**src/rtl/p2s_sched_pkg.sv**
```systemverilog
// p2s_sched_pkg: state type and parameter defaults shared by the p2s round-robin scheduler.
package p2s_sched_pkg;
   typedef enum logic [1:0] {IDLE, OFFER, BUSY} sched_state_t;
   localparam int N_DEF       = 4;
   localparam int M_DEF       = 4;
   localparam int TIMEOUT_DEF = 255;
endpackage

```
**src/rtl/p2s_rr_scheduler_rr_pick.sv**
```systemverilog
// rr_pick: combinational round-robin pick; searches ptr+1, ptr+2, ... modulo M for the first request.
module rr_pick #(
   parameter int M    = 4,
   parameter int ID_W = $clog2(M)
) (
   input  logic [M-1:0]    req_i,
   input  logic [ID_W-1:0] ptr_i,
   output logic [M-1:0]    gnt_o,
   output logic [ID_W-1:0] idx_o,
   output logic            any_o
);
   always_comb begin
      idx_o = '0;
      any_o = 1'b0;
      // descending scan so the closest index after ptr is written last and wins
      for (int k = M; k >= 1; k--) begin
         if (req_i[(int'(ptr_i) + k) % M]) begin
            idx_o = ID_W'((int'(ptr_i) + k) % M);
            any_o = 1'b1;
         end
      end
      gnt_o = any_o ? (M'(1) << idx_o) : '0;
   end
endmodule

```
**src/rtl/p2s_rr_scheduler.sv**
```systemverilog
// p2s_rr_scheduler: round-robin arbiter sharing one parallel-to-serial serializer among M requesters.
// Optional watchdog enabled by defining P2S_SCHED_TIMEOUT_EN.
module p2s_rr_scheduler
   import p2s_sched_pkg::*;
#(
   parameter int N       = N_DEF,
   parameter int M       = M_DEF,
   parameter int TIMEOUT = TIMEOUT_DEF,
   localparam int ID_W   = $clog2(M)
) (
   input  logic            clk,
   input  logic            rstn,
   input  logic [M-1:0]    req_valid,
   input  logic [M*N-1:0]  req_data,
   output logic [M-1:0]    req_ready,
   output logic            p2s_par_valid,
   output logic [N-1:0]    p2s_par_data,
   input  logic            p2s_par_ready,
   input  logic            mon_ser_valid,
   input  logic            mon_ser_ready,
   output logic [ID_W-1:0] grant_id,
   output logic            busy,
   output logic            timeout_err
);
   localparam int CW = (N > 1) ? $clog2(N) : 1;

   if (M < 2 || N < 1 || TIMEOUT < 1) begin : g_bad_cfg
      $error("p2s_rr_scheduler: invalid parameter set");
   end

   sched_state_t    state_q, state_d;
   logic [ID_W-1:0] rr_ptr_q, rr_ptr_d, grant_q, grant_d;
   logic [N-1:0]    hold_q, hold_d;
   logic [CW-1:0]   bit_cnt_q, bit_cnt_d;
   logic [M-1:0]    pick_gnt;
   logic [ID_W-1:0] pick_idx;
   logic            pick_any, beat, wd_exp;

   assign beat = mon_ser_valid & mon_ser_ready;

   rr_pick #(.M(M), .ID_W(ID_W)) u_pick (
      .req_i(req_valid),
      .ptr_i(rr_ptr_q),
      .gnt_o(pick_gnt),
      .idx_o(pick_idx),
      .any_o(pick_any)
   );

`ifdef P2S_SCHED_TIMEOUT_EN
   localparam int WD_W = $clog2(TIMEOUT + 1);
   logic [WD_W-1:0] wd_cnt_q, wd_cnt_d;
   assign wd_exp      = (state_q != IDLE) && (wd_cnt_q == WD_W'(TIMEOUT));
   assign timeout_err = wd_exp;
   assign wd_cnt_d    = (state_q == IDLE || state_d != state_q || beat) ? '0 : wd_cnt_q + 1'b1;
   always_ff @(posedge clk or negedge rstn)
      if (!rstn) wd_cnt_q <= '0;
      else       wd_cnt_q <= wd_cnt_d;
`else
   assign wd_exp      = 1'b0;
   assign timeout_err = 1'b0;
`endif

   always_comb begin
      state_d   = state_q;
      rr_ptr_d  = rr_ptr_q;
      grant_d   = grant_q;
      hold_d    = hold_q;
      bit_cnt_d = bit_cnt_q;
      unique case (state_q)
         IDLE:
            if (pick_any) begin
               hold_d   = req_data[pick_idx*N +: N];
               grant_d  = pick_idx;
               rr_ptr_d = pick_idx;
               state_d  = OFFER;
            end
         OFFER:
            if (p2s_par_ready) begin
               bit_cnt_d = '0;
               state_d   = BUSY;
            end
         BUSY:
            if (beat) begin
               // last beat leaves BUSY instead of wrapping the counter
               if (bit_cnt_q == CW'(N - 1)) state_d = IDLE;
               else                         bit_cnt_d = bit_cnt_q + 1'b1;
            end
         default: state_d = IDLE;
      endcase
      if (wd_exp) state_d = IDLE;
   end

   always_ff @(posedge clk or negedge rstn) begin
      if (!rstn) begin
         state_q   <= IDLE;
         rr_ptr_q  <= ID_W'(M - 1);
         grant_q   <= '0;
         hold_q    <= '0;
         bit_cnt_q <= '0;
      end else begin
         state_q   <= state_d;
         rr_ptr_q  <= rr_ptr_d;
         grant_q   <= grant_d;
         hold_q    <= hold_d;
         bit_cnt_q <= bit_cnt_d;
      end
   end

   assign req_ready     = (state_q == IDLE) ? pick_gnt : '0;
   assign p2s_par_valid = (state_q == OFFER);
   assign p2s_par_data  = hold_q;
   assign grant_id      = grant_q;
   assign busy          = (state_q != IDLE);
endmodule

```
**config.mk**
```make
export PLATFORM = ihp-sg13g2
export DESIGN_NAME = p2s_rr_scheduler
export DESIGN_NICKNAME = d
export VERILOG_FILES = /design/src/rtl/p2s_sched_pkg.sv /design/src/rtl/p2s_rr_scheduler_rr_pick.sv /design/src/rtl/p2s_rr_scheduler.sv
export SDC_FILE = /design/constraint.sdc
export NUM_CORES = 1
export LEC_CHECK = 0
export BUFFER_PORTS_ARGS = -buffer_cell sg13g2_buf_2
export CAP_MARGIN = 10
export CORE_AREA = 17 17 80 83
export CTS_CLUSTER_SIZE = 7
export DETAILED_ROUTE_END_ITERATION = 10
export DIE_AREA = 0 0 97 100
export PLACE_DENSITY = 0.71
export SYNTH_ARGS = -nofsm -noshare
export SYNTH_HDL_FRONTEND = slang
export SYNTH_SLANG_ARGS = --single-unit
```
**constraint.sdc**
```tcl
create_clock -name clk -period 1.1 [get_ports clk]
set_input_delay 0.165 -clock clk [delete_from_list [all_inputs] [get_ports clk]]
set_output_delay 0.165 -clock clk [all_outputs]
set_load 0.05 [all_outputs]
```
* Word level (Yosys, flattened, before mapping) *
Index checks and enable logic that the tools add are counted.

word-level totals
  flip-flop bits (word level) = 12
  word-level logic and storage cells = 70
  input port bits = 25
  output and inout bits = 13

operators by class
  bitwise logic cells = 5
  reductions and logical operators = 10
  mux-type cells = 31
  magnitude comparators = 4
  equality and inequality tests = 8
  add/sub/neg operators = 5
  shift operators = 2

operators by type and width
  cell                   count
  $mux W2                11
  $lt A3 B4 Y1 const B   4
  $shiftx A16 B5 Y4      1
  $mux W1                12
  $bmux W1 S2            4
  $mux W4                2
  $ne A2 B2 Y1 const B   4
  $reduce_and A4 Y1      2
  $reduce_or A2 Y1       4
  $add A2 B1 Y2 const B  3
  $pmux W2 S3            1
  $add A2 B2 Y2 const B  2
  $and A1 B1 Y1 const A  4
  $eq A2 B2 Y1 const B   2
  $pmux W2 S2            1
  $reduce_bool A2 Y1     2
  $shl A1 B2 Y4 const A  1
  $eq A2 B1 Y1 const B   1
  $logic_not A2 Y1       1
  $ne A2 B1 Y1 const B   1
  $reduce_and A2 Y1      1
  $and A1 B1 Y1          1

* Longest topological paths before layout *
Gate-level depths: netlist of run 1.

  word-level depth = 13
  depth in mapped cells = 7
  mapped depth without buffers = 6

* Hierarchy *
From an unflattened synthesis of run 1, not the netlist that was laid out.

second synthesis, totals
  cell total of the unflattened synthesis = 89
  area total of the unflattened synthesis = 1,509.5 sq um

by module, submodules not included
  module            area an instance (sq um)  sequential area each (sq um)  instances  cells each
  p2s_rr_scheduler  1,152.1                   587.9                         1          55
  rr_pick           357.4                     0.0                           1          34

* Least setup slack after synthesis of run 1 *
OpenSTA, ideal clock, no wires.

  kind = flip-flop to output port
  from = register rr_ptr_q[1]
  to = output port req_ready[2]
  cell stages (with the launch flop) = 6
  data arrival time = 1.083 ns
  path slack = -0.148 ns
  required time = 0.935 ns
  path through = dfrbpq_1 -> nand2b_1 -> o21ai_1 -> nand2b_2 -> buf_8 -> nor3_1

on the way
  cells in the longest elaborated chain, start to end = 11

ends and longest elaborated chain
  element                                     line                                                            source
  from (decl)                                 p2s_rr_scheduler.sv:32                                          logic [ID_W-1:0] rr_ptr_q, rr_ptr_d, grant_q, grant_d;
  from (signal assigned)                      p2s_rr_scheduler.sv:96                                          rr_ptr_q <= ID_W'(M - 1);
  from (signal assigned)                      p2s_rr_scheduler.sv:102                                         rr_ptr_q <= rr_ptr_d;
  $add A2 B1 Y2                               p2s_rr_scheduler_rr_pick.sv:17, p2s_rr_scheduler_rr_pick.sv:18
  $bmux W1 S2                                 p2s_rr_scheduler_rr_pick.sv:17                                  if (req_i[(int'(ptr_i) + k) % M]) begin
  $mux W1 (not written as such) (2 in a row)  p2s_rr_scheduler_rr_pick.sv:17
  $mux W2 (4 in a row)                        p2s_rr_scheduler_rr_pick.sv:17
  $shl A1 B2 Y4                               p2s_rr_scheduler_rr_pick.sv:22                                  gnt_o = any_o ? (M'(1) << idx_o) : '0;
  $mux W4 (*)                                 p2s_rr_scheduler_rr_pick.sv:22
  $mux W4 (*)                                 p2s_rr_scheduler.sv:109                                         assign req_ready = (state_q == IDLE) ? pick_gnt : '0;
  to (decl)                                   p2s_rr_scheduler.sv:15                                          output logic [M-1:0] req_ready,

Mark *: on every way between the ends. The rest lies on a longest branch, timed or not. The select of a mux whose other input is x is not followed.

* Final worst setup path of run 1 *
  from = register rr_ptr_q[1]
  to = output port req_ready[1]

The elaborated chain is that of the path after synthesis.

==> flow_metrics.py, run 1 <==
metrics = {
    "run_status": {
        "outcome": "finished, violations left",
        "violations": "negative setup slack",
    },
    "timing": {
        "drv_fanout": 0,
        "hold_viol_final": 0,
        "period_share_pct": 111.4,
        "whs_ns": 0.2098,
        "rsz0062_at_grt": "yes",
        "period_needed_ns": 1.225,
        "skew_ns": 0.0008186,
        "drv_slew": 0,
        "slew_headroom_pct": 92.83,
        "setup_viol": 8,
        "worst_pin_slew_ns": 0.1797,
        "max_freq_mhz": 816.3,
        "postLayoutSetupSlackWorst_ns": -0.1250,
    },
    "clock_network": {
        "cts_buffer_depth": 2,
        "cts_buffers": 3,
        "path_clk_slew_ns": 0.06,
        "root_buffer": "buf_2",
        "holdBufCountCts": 0,
        "clk_latency_ns": 0.16,
        "cts_max_level": 1,
        "cts_tree": "built",
        "clock_sinks": 12,
    },
    "die": {
        "rows": 16,
        "pin_count": 38,
        "initial_core_util_pct": 35.96,
        "core-area_um2": 3774,
        "die-area_um2": 9700,
        "nWellTaps": 0,
        "die_width_um": 97,
        "die_y_um": 100,
    },
    "synth": {
        "ys_warn_count": 1,
        "synth.most_common_cell": "dfrbpq_1",
        "synth_area_um2": 1357,
        "synth_nets": 109,
        "synth.top_cell.area_share_pct": 43.32,
        "yosysUniqueCellTypes": 27,
        "synthCells": 84,
        "synth_ff_type": "dfrbpq_1",
        "synth_common_cells": "dfrbpq_1, nand2_1, mux2_1, nor2b_1, o21ai_1",
        "synthTopCellsByArea": "dfrbpq_1, mux2_1, mux2_2, nand2_1, nor2b_1",
        "syn_avg_cell_area_um2": 16.16,
        "yosysSeqAreaShare_pct": 43.32,
        "synth_seq_cells": 12,
        "yosys.area.top_type": "dfrbpq_1",
    },
    "critical_path": {
        "endpoint_kind": "output port",
        "worstReg2RegStart": "rr_ptr_q[1]$_DFFE_PN1P_",
        "reg2reg_slack_ns": -0.07,
        "crit_fanout": 4,
        "crit_slowest_cell": "dfrbpq_2",
        "worstPathRequired_ns": 0.94,
        "crit_path_start_kind": "register",
        "setup.worst_path.start": "rr_ptr_q[1]$_DFFE_PN1P_",
        "path_class": "reg2out",
        "arrival_ns": 1.06,
        "cpPeakStageDelay_ns": 0.22,
        "crit_path_cell_trace": "nand2b_1, a21oi_1, o21ai_1, and2_2, and2_1, buf_8",
    },
    "layout": {
        "fin_cells": 138,
        "antenna_cells": 0,
        "drive_above_1_share_pct": 41.30,
        "fill_cells": 229,
        "final_nets": 165,
        "syn_to_final_growth_pct": 39.71,
        "final_area_um2": 1896,
    },
    "job": {
        "maxCapViolations": 0,
    },
    "routing": {
        "finalWirelength_um": 3187,
        "drcViolationCount": 0,
        "first_pass_iters": 4,
        "drt_iter0_markers": 50,
        "viasPerCell": 5.399,
        "via_count": 745,
        "wire_per_inst_um": 23.09,
        "ant_nets": 0,
    },
    "placement": {
        "io_buffers": 36,
        "hpwlAfterDp_um": 2582,
        "place_inst": 128,
        "gp_congestion": 0.5770,
        "dp_slack_ns": -0.02866,
        "place_area_um2": 1745,
    },
    "global_route": {
        "antenna_found_initial": 0,
        "grt_pass1_wl_um": 4780,
        "metal3_usage_pct": 7.634,
        "grt-ovfl-total": 0,
        "grt_max_degree": 9,
        "grt.metal2_usage_pct": 11.61,
        "use_metal4_pct": 0.05328,
        "first_global_vias": 780,
        "grt-busiest-layer": "Metal2",
        "grt_use_total_pct": 4.680,
    },
    "worst_hold_path": {
        "min_from": "p2s_par_ready",
        "hold_path_class": "in2reg",
    },
    "pwr": {
        "leakagePower_nw": 129.6,
        "power_density_nw_per_um2": 1258,
        "vdd_drop_max_mv": 4.959,
    },
}
-- logic make-up after synthesis --
group / after synthesis / share of synthesized area (%)
flip-flops: 12 / 43.32
multiplexers: 9 / 12.57
AO/OA/AOI/OAI: 16 / 12.16
buffers and inverters: 7 / 4.947
other: 1 / 0.5348
AND/OR/NAND/NOR: 39 / 26.47
-- power breakdown --
part	switching (W)	internal, W
Sequential	0.0000824	0.000877
Combinational	0.000720	0.000576
Clock	0.0000766	0.0000543
-- area by class of cell --
cell class              count  area (um2)  share of cell area, %
inverters                   4       21.77                  1.148
tie cells                   1       7.258                 0.3828
clock buffers               3       27.22                  1.435
repair buffers             54       538.9                  28.42
multi-input cells          64       711.2                  37.51
flip-flops and latches     12       589.7                  31.10
-- metal layers --
| metal | up-vias | wire length [um] |
|---|---|---|
| Metal5 | - | 0 |
| Metal1 | 409 | - |
| Metal4 | 0 | 39 |
| Metal2 | 325 | 1634 |
| Metal3 | 11 | 1512 |
-- layout by cell type (no fill, tap or decap), types with 4 or more instances in the layout --
| master | count |
|---|---|
| inv_1 | 4 |
| a21oi_1 | 4 |
| dfrbpq_1 | 11 |
| mux2_1 | 5 |
| a22oi_1 | 4 |
| buf_2 | 39 |
| buf_1 | 13 |
| buf_8 | 5 |
| mux2_2 | 4 |
| o21ai_1 | 5 |
| nand2_1 | 10 |
-- worst max-delay path: cells and delay by family, from the launching register on --
| family | cells | cell delay [ns] |
|---|---|---|
| DFF | 1 | 0.22 |
| buffers and inverters | 1 | 0.09 |
| AOI/OAI and AO/OA | 2 | 0.23 |
| and+or+nand+nor | 3 | 0.36 |
-- metrics by stage --
stage	setup TNS, ns	power [W]	util [%]
floorplan	0	0.001795	-
global placement	-0.006875	0.002104	46.25
detailed placement	-0.08804	0.002128	46.25
CTS	-0.4154	0.002348	49.18
global route	-1.195	0.002520	50.24
finish	-0.6401	0.002386	50.24
-- path summary, 6_finish.rpt --
path,to,depth (start not counted)
setup / recovery,req_ready[1],6
hold / removal,state_q[0]$_DFFE_PN0P_,3
setup reg to reg,p2s_par_data[3]$_DFFE_PN0P_,9
hold reg to reg,p2s_par_data[1]$_DFFE_PN0P_,2
max in group asynchronous,state_q[0]$_DFFE_PN0P_,2
min in group asynchronous,rr_ptr_q[1]$_DFFE_PN1P_,1
-- flip-flops by register name, summed over array words and instances, names as in the netlist --
register,flops
bit_cnt_q,2
grant_id,2
p2s_par_data,4
rr_ptr_q,2
state_q,2
-- repair_timing --
item	in CTS	in global routing
endpoints found under the hold margin	0	0
resized for setup	10	4
setup buffers	3	4
pin swaps	9	4
endpoints found under the setup margin	8	8
Power figures use the tool's default switching activity.
==> run 2, diff against run 1 <==
- SKIP_CTS_REPAIR_TIMING: default -> 1
==> flow_metrics.py, run 2 (synthesized netlist as in run 1, its figures left out) <==
metrics = {
    "timing": {
        "postLayoutSetupSlackWorst_ns": -0.1393,
        "rsz0062_at_grt": "yes",
        "skew_ns": 0.0009319,
        "drv_fanout": 0,
        "fin_setup_tns_ns": -0.8042,
        "period_needed_ns": 1.239,
        "setup_viol": 8,
        "drv_slew": 0,
        "worst_pin_slew_ns": 0.1794,
        "slew_headroom_pct": 92.85,
        "whs_ns": 0.2097,
        "period_share_pct": 112.7,
        "hold_viol_final": 0,
        "max_freq_mhz": 806.9,
    },
    "global_route": {
        "grt_use_total_pct": 4.457,
        "grt_max_degree": 9,
        "antenna_found_initial": 0,
        "grt_pass1_wl_um": 4579,
        "first_global_vias": 759,
        "grt-ovfl-total": 0,
    },
    "layout": {
        "antenna_cells": 0,
        "mostFrequentLayoutCell": "buf_2",
        "syn_to_final_growth_pct": 42.38,
        "final_nets": 165,
        "drive_above_1_share_pct": 42.75,
        "fin_cells": 138,
        "largest_register_ffs": 4,
        "layout_common_cells": "buf_2, buf_1, nand2_1, dfrbpq_1",
    },
    "pwr": {
        "power_density_nw_per_um2": 1267,
        "power_w": 0.002448,
        "leakagePower_nw": 128.7,
        "vdd_drop_max_mv": 8.412,
    },
    "clock_network": {
        "cts_tree": "built",
        "clk_latency_ns": 0.16,
        "path_clk_slew_ns": 0.06,
        "clock_sinks": 12,
        "cts_max_level": 1,
        "root_buffer": "buf_2",
        "cts_buffers": 3,
        "cts_buffer_depth": 2,
    },
    "die": {
        "pin_count": 38,
        "initial_core_util_pct": 35.96,
        "nWellTaps": 0,
        "die_width_um": 97,
        "die_y_um": 100,
        "core-area_um2": 3774,
        "rows": 16,
        "die-area_um2": 9700,
    },
    "critical_path": {
        "path_class": "reg2out",
        "critPathBufInv": 1,
        "reg2reg_slack_ns": -0.09,
        "reg2reg_depth": 9,
        "crit_path_start_kind": "register",
        "endpoint_kind": "output port",
        "worstPathRequired_ns": 0.94,
        "cpPeakStageDelay_ns": 0.22,
        "crit_slowest_cell": "dfrbpq_2",
        "crit_fanout": 4,
        "rr_endpoint": "p2s_par_data[3]$_DFFE_PN0P_",
        "worstReg2RegStart": "rr_ptr_q[1]$_DFFE_PN1P_",
        "cp_top_family": "simple AND/OR/NAND/NOR gates",
        "crit_path_cell_trace": "nand2b_1, a21oi_1, o21ai_1, and2_2, and2_1, buf_8",
        "arrival_ns": 1.07,
    },
    "run_status": {
        "outcome": "finished, violations left",
        "violations": "negative setup slack",
    },
    "routing": {
        "via_count": 772,
        "viasPerCell": 5.594,
        "finalWirelength_um": 3266,
        "drt_iter0_markers": 47,
        "wire_per_inst_um": 23.67,
        "ant_nets": 0,
        "first_pass_iters": 4,
        "drcViolationCount": 0,
    },
    "placement": {
        "gp_congestion": 0.5770,
        "io_buffers": 36,
        "hpwlAfterDp_um": 2582,
        "dp_slack_ns": -0.02866,
        "place_inst": 128,
    },
    "worst_hold_path": {
        "min_path_cells": 3,
        "hold_path_class": "in2reg",
        "min_from": "p2s_par_ready",
        "whs_endpoint": "state_q[0]$_DFFE_PN0P_",
    },
    "job": {
        "maxCapViolations": 0,
    },
}
==> run 2: cell types whose count changed in the layout (fill, tap and decap cells not counted) <==
cell      previous run  this run
buf_1               13        12
dfrbpq_2             1         2
buf_16               0         1
buf_2               39        38
buf_4                0         2
buf_8                5         4
dfrbpq_1            11        10
==> run 2: worst max-delay path by stage <==
stage	startpoint	endpoint	slack, ns	cells after the start
4_1_cts	rr_ptr_q[1]$_DFFE_PN1P_	req_ready[2]	-0.21	6
2_1_floorplan	rr_ptr_q[1]$_DFFE_PN1P_	req_ready[0]	0.003	5
6_report	rr_ptr_q[1]$_DFFE_PN1P_	req_ready[1]	-0.14	6
5_1_grt	rr_ptr_q[1]$_DFFE_PN1P_	req_ready[2]	-0.22	7
3_5_place_dp	req_valid[1]	p2s_par_data[2]$_DFFE_PN0P_	-0.03	8
3_3_place_gp	rr_ptr_q[1]$_DFFE_PN1P_	req_ready[2]	-0.007	6
==> run 2: power by group <==
part | internal (W) | switching, W | total (W)
combinational | 0.000623 | 0.000731 | 0.00135
sequential | 0.000881 | 0.0000829 | 0.000964
clock | 0.0000543 | 0.0000766 | 0.000131
total | 0.00156 | 0.000891 | 0.00245
==> run 2: area by class of cell <==
class                   instances  area [um2]
clock buffers                   3       27.22
fillers                       225        1842
inverters                       4       21.77
multi-input cells              64       711.2
flip-flops and latches         12       591.5
tie cells                       1       7.258
repair buffers                 54       573.4
==> run 2: layer usage <==
layer / track usage (%) / up-vias / routed length (um)
Metal4: 0.05328 / 0 / 76
Metal3: 7.444 / 21 / 1544
Metal5: 0 / - / 0
Metal2: 10.82 / 343 / 1646
Metal1: - / 408 / -
==> run 2: metrics by stage <==
step	util (%)	area, um2
global placement	46.25	1745
floorplan	-	1364
CTS	46.97	1773
finish	51.20	1932
detailed placement	46.25	1745
global route	51.20	1932
==> run 2: worst min-delay path, stage by stage <==
cell and delay (ns):
buf_2 0.06, nand2b_1 0.07, nand2_1 0.05
==> run 3, diff against run 2 <==
- clock period: 1.1 -> 1.3 ns (I/O delays scaled with it)
==> flow_metrics.py, run 3 (synthesized netlist as in run 1, its figures left out) <==
metrics = {
    "placement": {
        "gp_congestion": 0.5610,
        "io_buffers": 36,
        "place_area_um2": 1684,
        "hpwlAfterDp_um": 2641,
    },
    "critical_path": {
        "path_class": "reg2out",
        "endpoint_kind": "output port",
        "critPathBufInv": 2,
        "worstPathRequired_ns": 1.11,
        "crit_path_start_kind": "register",
        "crit_path_cell_trace": "mux2_1, a22oi_1, o21ai_1, buf_2, nor2_2, and2_1, buf_8",
        "crit_slowest_cell": "dfrbpq_2",
        "crit_fanout": 5,
        "cp_top_family": "flip-flops",
        "arrival_ns": 1.14,
        "cpPeakStageDelay_ns": 0.22,
    },
    "timing": {
        "skew_ns": 0.001808,
        "setup_viol": 3,
        "rsz0062_at_grt": "yes",
        "hold_viol_final": 0,
        "drv_slew": 0,
        "drv_fanout": 0,
        "slew_headroom_pct": 92.65,
        "postLayoutSetupSlackWorst_ns": -0.03708,
        "period_needed_ns": 1.337,
        "period_share_pct": 102.9,
        "worst_pin_slew_ns": 0.1842,
        "max_freq_mhz": 747.9,
    },
    "routing": {
        "drcViolationCount": 0,
        "ant_nets": 0,
        "wire_per_inst_um": 25.24,
        "finalWirelength_um": 3307,
        "drt_iter0_markers": 58,
        "via_count": 760,
        "viasPerCell": 5.802,
        "first_pass_iters": 4,
    },
    "global_route": {
        "grt-ovfl-total": 0,
        "grt_use_total_pct": 4.914,
        "antenna_found_initial": 0,
        "grt_max_degree": 9,
        "first_global_vias": 813,
        "grt_pass1_wl_um": 5148,
    },
    "run_status": {
        "violations": "negative setup slack",
        "outcome": "finished, violations left",
    },
    "clock_network": {
        "cts_tree": "built",
        "cts_buffer_depth": 2,
        "path_clk_slew_ns": 0.07,
        "clock_sinks": 12,
        "clk_latency_ns": 0.17,
        "cts_buffers": 3,
        "root_buffer": "buf_2",
        "cts_max_level": 1,
    },
    "job": {
        "maxCapViolations": 0,
    },
    "die": {
        "die_width_um": 97,
        "nWellTaps": 0,
        "core-area_um2": 3774,
        "die_y_um": 100,
        "rows": 16,
        "die-area_um2": 9700,
        "initial_core_util_pct": 35.96,
        "pin_count": 38,
    },
    "pwr": {
        "vdd_drop_max_mv": 11.50,
        "power_density_nw_per_um2": 1076,
        "leakagePower_nw": 131.1,
    },
    "layout": {
        "largest_register_ffs": 4,
        "final_nets": 158,
        "utilization_pct": 48.46,
        "layout_common_cells": "buf_2, nand2_1, dfrbpq_1",
        "final_area_um2": 1829,
        "mostFrequentLayoutCell": "buf_2",
        "syn_to_final_growth_pct": 34.76,
        "drive_above_1_share_pct": 43.51,
        "antenna_cells": 0,
    },
    "worst_hold_path": {
        "hold_path_class": "in2reg",
    },
}
-- run 3: cell types whose count changed in the layout (fill, tap and decap cells not counted), sizes merged --
cell | previous run | this run
buf | 57 | 50
-- run 3: final cells by class --
cell class	count	area [um2]
Fill cell	237	1945
Tie cell	1	7.258
Inverter	4	21.77
Timing Repair Buffer	47	459.0
Multi-Input combinational cell	64	722.1
Sequential cell	12	591.5
Clock buffer	3	27.22
-- run 3: path summary, 6_finish.rpt --
path	start	endpoint	slack [ns]	cells after the start
setup / recovery	rr_ptr_q[1]$_DFFE_PN1P_	req_ready[0]	-0.04	7
setup reg to reg	rr_ptr_q[1]$_DFFE_PN1P_	p2s_par_data[2]$_DFFE_PN0P_	0.09	8
hold reg to reg	p2s_par_data[3]$_DFFE_PN0P_	p2s_par_data[3]$_DFFE_PN0P_	0.30	2
hold / removal	p2s_par_ready	state_q[0]$_DFFE_PN0P_	0.22	3
max in group asynchronous	rstn	grant_id[0]$_DFFE_PN0P_	0.79	2
min in group asynchronous	rstn	bit_cnt_q[0]$_DFFE_PN0P_	0.26	1
-- run 3: tightest hold or removal path, delay by kind of cell --
kind          cells  cell delay, ns
simple gates      2            0.11
buf+inv           1            0.06
-- run 3: routing by layer --
metal / track usage (%) / wire length, um
Metal4: 0 / 72
Metal3: 8.204 / 1592
Metal5: 0 / 0
Metal2: 11.99 / 1642
-- run 3: where the power goes --
part | switching (W) | internal (W)
Combinational | 0.000575 | 0.000434
Sequential | 0.0000956 | 0.000744
Clock | 0.0000734 | 0.0000463
Total | 0.000744 | 0.00122
-- run 3: through the flow --
stage / setup TNS (ns) / worst slack (ns) / hold WS (ns) / power (W) / std cells
after global routing: -0.2321 / -0.08980 / 0.2255 / 0.002087 / 131
after floorplan: 0 / 0.02165 / 0.2827 / 0.001513 / 84
final: -0.07135 / -0.03708 / 0.2236 / 0.001969 / 131
after CTS: -0.2156 / -0.08800 / 0.2222 / 0.001865 / 126
after detailed placement: 0 / 0.08027 / 0.2820 / 0.001749 / 123
after global placement: 0 / 0.1374 / 0.2760 / 0.001728 / 123
